File: src/rtl/mod_arith_pkg.sv
// ---------------------------------------------------------------------------
// mod_arith_pkg
// Shared definitions for the modular-arithmetic datapath:
//   - default operand width and iteration-counter width
//   - state encoding of the serial multiplier FSM
//   - operand/result mux select codes (the multiplier feeds INS_MUL)
// ---------------------------------------------------------------------------
package mod_arith_pkg;

  localparam int MA_WIDTH = 89;
  localparam int MA_CNT_W = 7;

  typedef enum logic [1:0] {
    ST_IDLE = 2'd0,
    ST_RUN  = 2'd1,
    ST_DONE = 2'd2
  } mul_state_t;

  typedef enum logic [2:0] {
    INS_NOP = 3'd0,
    INS_DIN = 3'd1,
    INS_MEM = 3'd2,
    INS_ADD = 3'd3,
    INS_SUB = 3'd4,
    INS_MUL = 3'd5
  } ins_t;

endpackage

File: src/rtl/mod_red_step.sv
// ---------------------------------------------------------------------------
// mod_red_step
// One combinational iteration of the MSB-first interleaved modular multiply:
//   t = 2*acc + (bit ? b : 0);  then up to two conditional subtractions of p.
// With acc < p and b < p the sum is below 3p, so two subtractions always
// bring it back into [0, p).
// Ports:
//   i_acc  in  WIDTH  running accumulator (< p)
//   i_bit  in  1      current multiplicand bit
//   i_b    in  WIDTH  multiplier
//   i_p    in  WIDTH  modulus
//   o_t    out WIDTH  reduced accumulator for the next iteration
// ---------------------------------------------------------------------------
module mod_red_step #(
  parameter int WIDTH = 89
) (
  input  logic [WIDTH-1:0] i_acc,
  input  logic             i_bit,
  input  logic [WIDTH-1:0] i_b,
  input  logic [WIDTH-1:0] i_p,
  output logic [WIDTH-1:0] o_t
);

  localparam int XW = WIDTH + 2;

  function automatic logic [XW-1:0] cond_sub(input logic [XW-1:0] x,
                                             input logic [XW-1:0] m);
    cond_sub = (x >= m) ? (x - m) : x;
  endfunction

  logic [XW-1:0] w_p_ext;
  logic [XW-1:0] w_addend;
  logic [XW-1:0] w_sum;
  logic [XW-1:0] w_sub1;
  logic [XW-1:0] w_sub2;
  logic [1:0]    w_unused_hi;

  assign w_p_ext  = {2'b00, i_p};
  assign w_addend = i_bit ? {2'b00, i_b} : '0;
  assign w_sum    = {1'b0, i_acc, 1'b0} + w_addend;
  assign w_sub1   = cond_sub(w_sum, w_p_ext);
  assign w_sub2   = cond_sub(w_sub1, w_p_ext);

  // After the second subtraction the value is below p, so the two extra
  // guard bits are zero for in-contract operands and can be dropped.
  assign {w_unused_hi, o_t} = w_sub2;

endmodule

File: src/rtl/mod_mul_serial.sv
// ---------------------------------------------------------------------------
// mod_mul_serial
// Bit-serial radix-2 modular multiplier, result = (a*b) mod p.
// One multiplicand bit (MSB first) is consumed per clock; WIDTH clocks per
// operation. The result drives the INS_MUL input of the operand/result mux.
// Ports:
//   clk     in  1      rising-edge clock
//   rst     in  1      asynchronous active-high reset
//   start   in  1      operation request, only honoured in IDLE
//   a       in  WIDTH  multiplicand (a < p)
//   b       in  WIDTH  multiplier   (b < p)
//   p       in  WIDTH  odd modulus, p > 2
//   busy    out 1      high for the WIDTH cycles of RUN
//   done    out 1      single-cycle pulse, result valid
//   result  out WIDTH  product mod p, held until the next completed operation
// ---------------------------------------------------------------------------
module mod_mul_serial
  import mod_arith_pkg::*;
#(
  parameter int WIDTH = MA_WIDTH,
  parameter int CNT_W = MA_CNT_W
) (
  input  logic             clk,
  input  logic             rst,
  input  logic             start,
  input  logic [WIDTH-1:0] a,
  input  logic [WIDTH-1:0] b,
  input  logic [WIDTH-1:0] p,
  output logic             busy,
  output logic             done,
  output logic [WIDTH-1:0] result
);

  mul_state_t       r_state;
  mul_state_t       w_state_nxt;
  logic             w_load;
  logic             w_step;
  logic             w_last;

  logic [WIDTH-1:0] r_a;
  logic [WIDTH-1:0] r_b;
  logic [WIDTH-1:0] r_p;
  logic [WIDTH-1:0] r_acc;
  logic [CNT_W-1:0] r_cnt;
  logic [WIDTH-1:0] r_result;

  logic             w_bit;
  logic [WIDTH-1:0] w_t;

  // FSM state register
  always_ff @(posedge clk or posedge rst) begin
    if (rst) begin
      r_state <= ST_IDLE;
    end else begin
      r_state <= w_state_nxt;
    end
  end

  // FSM next-state and datapath strobes
  always_comb begin
    w_state_nxt = r_state;
    w_load      = 1'b0;
    w_step      = 1'b0;
    w_last      = 1'b0;
    case (r_state)
      ST_IDLE: begin
        if (start) begin
          w_load      = 1'b1;
          w_state_nxt = ST_RUN;
        end
      end
      ST_RUN: begin
        w_step = 1'b1;
        if (r_cnt == '0) begin
          w_last      = 1'b1;
          w_state_nxt = ST_DONE;
        end
      end
      ST_DONE: begin
        w_state_nxt = ST_IDLE;
      end
      default: begin
        w_state_nxt = ST_IDLE;
      end
    endcase
  end

  assign w_bit = r_a[r_cnt];

  mod_red_step #(
    .WIDTH (WIDTH)
  ) u_red_step (
    .i_acc (r_acc),
    .i_bit (w_bit),
    .i_b   (r_b),
    .i_p   (r_p),
    .o_t   (w_t)
  );

  // Operand capture, iteration and result update
  always_ff @(posedge clk or posedge rst) begin
    if (rst) begin
      r_a      <= '0;
      r_b      <= '0;
      r_p      <= '0;
      r_acc    <= '0;
      r_cnt    <= '0;
      r_result <= '0;
    end else if (w_load) begin
      r_a   <= a;
      r_b   <= b;
      r_p   <= p;
      r_acc <= '0;
      r_cnt <= CNT_W'(WIDTH - 1);
    end else if (w_step) begin
      r_acc <= w_t;
      // Counter parks at zero after the last bit instead of wrapping.
      if (w_last) begin
        r_result <= w_t;
      end else begin
        r_cnt <= r_cnt - CNT_W'(1);
      end
    end
  end

  assign busy   = (r_state == ST_RUN);
  assign done   = (r_state == ST_DONE);
  assign result = r_result;

endmodule

File: config.mk
export PLATFORM = ihp-sg13g2
export DESIGN_NAME = mod_mul_serial
export DESIGN_NICKNAME = d
export VERILOG_FILES = /design/src/rtl/mod_arith_pkg.sv /design/src/rtl/mod_red_step.sv /design/src/rtl/mod_mul_serial.sv
export SDC_FILE = /design/constraint.sdc
export NUM_CORES = 2
export LEC_CHECK = 0
export ABC_CLOCK_PERIOD_IN_PS = 8800
export BUFFER_PORTS_ARGS = -buffer_cell sg13g2_buf_4
export CORE_UTILIZATION = 50
export DETAILED_ROUTE_END_ITERATION = 7
export GPL_ROUTABILITY_DRIVEN = 0
export MAX_ROUTING_LAYER = Metal4
export PLACE_DENSITY = 0.74
export SYNTH_ARGS = -nofsm -noshare
export SYNTH_HDL_FRONTEND = slang
export SYNTH_SLANG_ARGS = --single-unit
File: constraint.sdc
create_clock -name clk -period 8.8 [get_ports clk]
set_clock_uncertainty 0.15 [all_clocks]
set_input_delay 0.88 -clock clk [delete_from_list [all_inputs] [get_ports clk]]
set_output_delay 0.88 -clock clk [all_outputs]
set_load 0.01 [all_outputs]
# Yosys cells after proc, flatten, opt, wreduce, memory -nomap -nowiden
# Cells that the tools add are included.
dict set report totals {
  out_inout_bits 91
  in_bits 270
  ff_bits 454
  wordCells 44
}
dict set report op_classes {
  reduce_logical 6
  n_mux 18
  n_eq_ne 5
  order_cmp 3
  add_sub_neg 4
  n_bitwise 1
}
# cell count
set ops {}
lappend ops {{$mux W89} 4}
lappend ops {{$ge A91 B89 Y1} 2}
lappend ops {{$add A90 B91 Y91} 1}
lappend ops {{$mux W91} 1}
lappend ops {{$sub A91 B89 Y91} 1}
lappend ops {{$sub A89 B89 Y89} 1}
lappend ops {{$mux W7} 3}
lappend ops {{$lt A7 B8 Y1 const B} 1}
lappend ops {{$bmux W1 S7} 1}
lappend ops {{$logic_not A7 Y1} 1}
lappend ops {{$sub A7 B1 Y7 const B} 1}
lappend ops {{$mux W1} 6}
lappend ops {{$mux W2} 2}
lappend ops {{$ne A2 B2 Y1 const B} 2}
lappend ops {{$pmux W2 S2} 1}
lappend ops {{$reduce_and A2 Y1} 2}
lappend ops {{$reduce_and A3 Y1} 1}
lappend ops {{$eq A2 B1 Y1 const B} 1}
lappend ops {{$eq A2 B2 Y1 const B} 1}
lappend ops {{$logic_not A2 Y1} 1}
lappend ops {{$ne A2 B1 Y1 const B} 1}
lappend ops {{$reduce_bool A2 Y1} 1}
lappend ops {{$not A1 Y1} 1}

# Logic depth before layout (Yosys ltp)
dict set report depth {
  word_depth 10
  ltp_mapped 72
  ltp_nobuf 49
}

# By module
# Synthesis repeated with hierarchy kept, for this count alone.
dict set report hier_totals {
  hier_cells 7329
  hier_area_um2 93621.2
}
# mod n_inst cells_per_inst area_per_inst_um2 seq_area_each_um2
set by_module_without_submodules {}
lappend by_module_without_submodules {mod_red_step 1 6079 60170.9 0.0}
lappend by_module_without_submodules {mod_mul_serial 1 1250 33450.2 22240.9}

# Least setup slack after synthesis
# Ideal clock, no wire load.
dict set report synth_timing {
  path_type {reg-to-reg}
  startpoint {register r_cnt[1]}
  endpoint {register r_result[85] (netlist: result[85])}
  path_buffers 19
  required_ps 8524
  period_less_slack_ps 7104
  stages_incl_launch_ff 68
  setup_slack_ps 1696
  t_arrival_ps 6828
  path_cell_list {dfrbpq_1 > buf_16 > buf_8 > mux2_1 > nand4_1 > nand4_1 > nand3b_1 > a21o_1 > buf_8 > nand3_1 > buf_4 > mux2_1 > buf_4 > o21ai_1 > and4_1 > o21ai_1 > buf_2 > a221oi_1 > (+32 left out) > buf_4 > o21ai_1 > a21oi_2 > nand3_1 > nand2_1 > nor2_2 > mux2_1 > nor2_2 > a21o_1 > buf_4 > nor2_2 > buf_8 > buf_8 > a221oi_1 > o21ai_1 > a221oi_1 > xnor2_1 > o21ai_1}
}
dict set report synth_via {
  elab_chain_len 8
}
# element line
set synth_rtl {}
lappend synth_rtl {{from (decl)} mod_mul_serial.sv:44} ;# logic [CNT_W-1:0] r_cnt;
lappend synth_rtl {{from (signal assigned)} mod_mul_serial.sv:114} ;# r_cnt <= CNT_W'(WIDTH - 1);
lappend synth_rtl {{from (signal assigned)} mod_mul_serial.sv:121} ;# r_cnt <= r_cnt - CNT_W'(1);
lappend synth_rtl {{$bmux W1 S7} mod_mul_serial.sv:88} ;# assign w_bit = r_a[r_cnt];
lappend synth_rtl {{$mux W1 (implied by the code)} mod_mul_serial.sv:88}
lappend synth_rtl {{$mux W89} mod_red_step.sv:39} ;# assign w_addend = i_bit ? {2'b00, i_b} : '0;
lappend synth_rtl {{$add A90 B91 Y91} mod_red_step.sv:40} ;# assign w_sum = {1'b0, i_acc, 1'b0} + w_addend;
lappend synth_rtl {{$sub A91 B89 Y91 / $ge A91 B89 Y1 (equally long branches)} mod_red_step.sv:28} ;# cond_sub = (x >= m) ? (x - m) : x;
lappend synth_rtl {{$mux W91} mod_red_step.sv:28}
lappend synth_rtl {{$sub A89 B89 Y89 / $ge A91 B89 Y1 (equally long branches)} mod_red_step.sv:28}
lappend synth_rtl {{$mux W89} mod_red_step.sv:28}
lappend synth_rtl {{to (signal assigned)} mod_mul_serial.sv:119} ;# r_result <= w_t;
lappend synth_rtl {{to (decl)} mod_mul_serial.sv:45} ;# logic [WIDTH-1:0] r_result;
# Several ways; a longest one is shown, not always the timed one. The select of a mux whose other input is x is not followed.
# A chain may end at the register's enable or synchronous reset.

# Worst setup path in the final report
dict set report layout_timing {
  startpoint {register r_cnt[1]}
  endpoint {register r_acc[88]}
}
dict set report layout_via {
  elab_chain_len 10
}
# element line
set layout_rtl {}
lappend layout_rtl {{$bmux W1 S7 (*)} mod_mul_serial.sv:88}
lappend layout_rtl {{$mux W1 (implied by the code) (*)} mod_mul_serial.sv:88}
lappend layout_rtl {{$mux W89 (*)} mod_red_step.sv:39}
lappend layout_rtl {{$add A90 B91 Y91 (*)} mod_red_step.sv:40}
lappend layout_rtl {{$sub A91 B89 Y91 / $ge A91 B89 Y1 (equally long branches)} mod_red_step.sv:28}
lappend layout_rtl {{$mux W91 (*)} mod_red_step.sv:28}
lappend layout_rtl {{$sub A89 B89 Y89 / $ge A91 B89 Y1 (equally long branches)} mod_red_step.sv:28}
lappend layout_rtl {{$mux W89 (*)} mod_red_step.sv:28}
lappend layout_rtl {{$mux W89 (*)} mod_mul_serial.sv:115} ;# end else if (w_step) begin
lappend layout_rtl {{$mux W89 (*)} mod_mul_serial.sv:109} ;# end else if (w_load) begin
lappend layout_rtl {{to (signal assigned)} mod_mul_serial.sv:116} ;# r_acc <= w_t;
lappend layout_rtl {{to (decl)} mod_mul_serial.sv:43} ;# logic [WIDTH-1:0] r_acc;
# Every way passes the cells marked *; elsewhere a longest branch is shown, timed or not. The select of a mux whose other input is x is not followed.

==> impl_results.md <==
- Outcome: complete, but fails checks
- Failing checks: max-fanout violations, negative setup slack
- CP Max Fanout: 8
- Post-synthesis compound-gate area fraction: 21.3%
- Hold_ws: 134 ps
- Synth cell types: 43
- Arrival time at the worst endpoint: 9040 ps
- Slowest-stage cell, CP: and4_2
- CTS sink count: 454
- Simple-gate share of the synthesized area: between 20% and 30%
- Final nets: 9084
- Die ar.: between 0.2 and 0.25 sq mm
- Synth warnings: 1
- Num CTS Buffers: 74
- Tap Cells: 0
- Vias in the first global route: approximately 55000
- Largest family of logic cells by synthesized area: simple AND/OR/NAND/NOR gates
- Syn_nets: about 7700
- Syn avg cell area: 12.4 sq um
- Netlist Area Pre-Place: 0.0919 sq mm
- Ratio of cells with drive above 1 in the final layout: 11.7%
- Hold Buf Count CTS: 0
- Sequential-to-total area share from yosys stat: 24.2%
- Final setup viols: 10
- FMAX: about 110 MHz
- Setup WS pre-CTS: -344 ps
- Final slew viol count: 0
- Final worst-path cycle share: 102%
- Remaining DRCs: 0
- Initial Utilization: around half
- Xor/xnor share of the synthesized area: 9.87%
- RSZ-0062 raised after global routing: yes
- Fin crit period: 8970 ps
- Max-fanout violation count: 2
- Placed wire-length estimate: around 210 mm
- Setup ws final: -169 ps
- H-Tree Depth: 4
- Final wirelength: 263 mm
- GRT Total Usage: ~20%
- Initial antenna violation count: 0
- Min-Delay Path Class: reg2reg
- Clock buffer depth: 3
- Placement Rows: 113
- Max_cap viols: 0
- Core area: 0.183 sq mm
- GRT overflow: 0
- Type of origin of the critical path: flop
- Die Span Y: 464 um
- Crit path capture type: flop
- Layout area overhead: 18.5%
- Commonest cells after routing, fill and taps aside: 1515 x buf_1, 988 x o21ai_1, 872 x nand2_1, 577 x nor2_1, 486 x xnor2_1
- Final count of hold timing violations: 0
- WL/cell: 29.8 um
- Most used cell, CP: buf_1
- CP required: 8870 ps
- Clk Latency, worst-skew pair: between 300 and 400 ps
- CTS tree: done
- DR vias: 59339
- Worst-Margin Slew: 789 ps
- Port Buffer Count: 360
- Mapped Cells: 7410
- Critical path type: reg2reg
- Antenna Nets Post-Route: 0
- IO Count: 361
- Largest net degree at the start of global routing: 17
- DR iter-0 viols: 5564
- Commonest non-fill, non-tap cell in the layout: buf_1
- Die width: 464 um
- Synth Register Bits: 454
- Clock root buffer: buf_16
- Clock slew at reported path FFs: 30 ps
- FILL cells: 9951
- Vias per cell: slightly below 7
- Crit path largest cell delay: 300 ps
- Mux share of post-synthesis cell area: between 5 and 6%
- Slew HR: around two thirds
- First-pass GRT wire length: 383 mm
- Initial DRT Pass Iterations: 5
- Synth Flop Type: dfrbpq_1
==> layout make-up <==
class,count,area [sq um],share of cell area (%)
antenna,1,5.44,0.00500
clock buffer,81,3670,3.37
clock inverter,1,7.26,0.00667
inverter,328,1820,1.67
multi-input combinational,5706,59100,54.2
sequential,454,22200,20.4
timing repair buffer,2250,22100,20.3
==> per-layer routing <==
| layer | part of all wire [%] | wire length, um | up-vias | GRT usage (%) |
|---|---|---|---|---|
| Metal5 | 0 | 0 | - | - |
| Metal4 | 11 | 28000 | 0 | 1.08 |
| Metal3 | 45 | 118000 | 3803 | 24.2 |
| Metal2 | 44 | 117000 | 27248 | 35.0 |
| Metal1 | - | - | 28288 | - |
==> worst max-delay path, delay by kind of cell, from the launching register on <==
kind / cells / cell delay, ps
muxes: 1 / 230
AOI/OAI and AO/OA: 21 / 2620
DFF: 1 / 230
buffers and inverters: 45 / 3850
xor gates and xnor gates: 3 / 450
and+or+nand+nor: 9 / 1290
==> metrics by stage <==
stage / area [sq um] / std cells / utilization (%) / setup TNS [ps]
2_1_floorplan: 91900 / 7410 / - / 0
5_1_grt: 109000 / 8820 / 59.5 / -45500
4_1_cts: 105000 / 8554 / 57.5 / 0
6_report: 109000 / 8821 / 59.5 / -1170
3_3_place_gp: 101000 / 8427 / 55.3 / -2620
3_5_place_dp: 101000 / 8427 / 55.3 / -30960
==> Yosys cell counts, types with 33 or more instances <==
cell type	number	share of area, %
mux2_1	240	4.7
buf_8	70	1.8
a21oi_1	461	4.6
a221oi_1	140	2.2
xor2_1	139	2.2
inv_1	318	1.9
dfrbpq_1	454	24
xnor2_1	486	7.7
or4_1	33	0.52
nand4_1	118	1.4
nor3_1	158	1.6
and4_1	43	0.68
a21oi_2	33	0.52
nand2_1	881	7.0
nor2b_1	103	1.0
nand2b_1	155	1.5
or3_1	49	0.68
a22oi_1	200	2.4
nor2_1	593	4.7
or2_1	139	1.4
nand3b_1	53	0.73
buf_1	582	4.6
and2_1	175	1.7
nor4_1	61	0.72
nand3_1	199	2.0
a21o_1	135	1.9
and3_1	33	0.46
buf_4	105	1.7
buf_2	155	1.5
o21ai_1	988	9.8
==> kinds of logic after synthesis <==
group / after synthesis
mux: 255
simple gates: 2865
flops: 454
compound gates: 1961
xor+xnor: 625
buf+inv: 1250
==> sequential cells by signal (all words and copies together) (netlist names) <==
name,cells
r_b,89
r_state,2
result,89
r_p,89
r_a,89
r_cnt,7
r_acc,89
==> final timing paths <==
check,cells after the start,to,slack (ps),from
worst min register to register,2,r_acc[51]$_DFFE_PP0P_,130,r_acc[51]$_DFFE_PP0P_
max in group asynchronous,9,r_acc[19]$_DFFE_PP0P_,6040,rst
worst max register to register,79,r_acc[88]$_DFFE_PP0P_,-170,r_cnt[1]$_DFFE_PP0P_
min in group asynchronous,3,r_b[82]$_DFFE_PP0P_,870,rst
worst min-delay path,2,r_acc[51]$_DFFE_PP0P_,130,r_acc[51]$_DFFE_PP0P_
worst max-delay path,79,r_acc[88]$_DFFE_PP0P_,-170,r_cnt[1]$_DFFE_PP0P_
==> timing repair <==
item / in CTS / in global routing
resized for setup: 17 / 246
endpoints found under the setup margin: 178 / 178
pin swaps: 29 / 289
setup buffers: 45 / 318
Power is not shown: default switching activity piles up to over one toggle a cycle in this logic, so the estimate is an artifact.
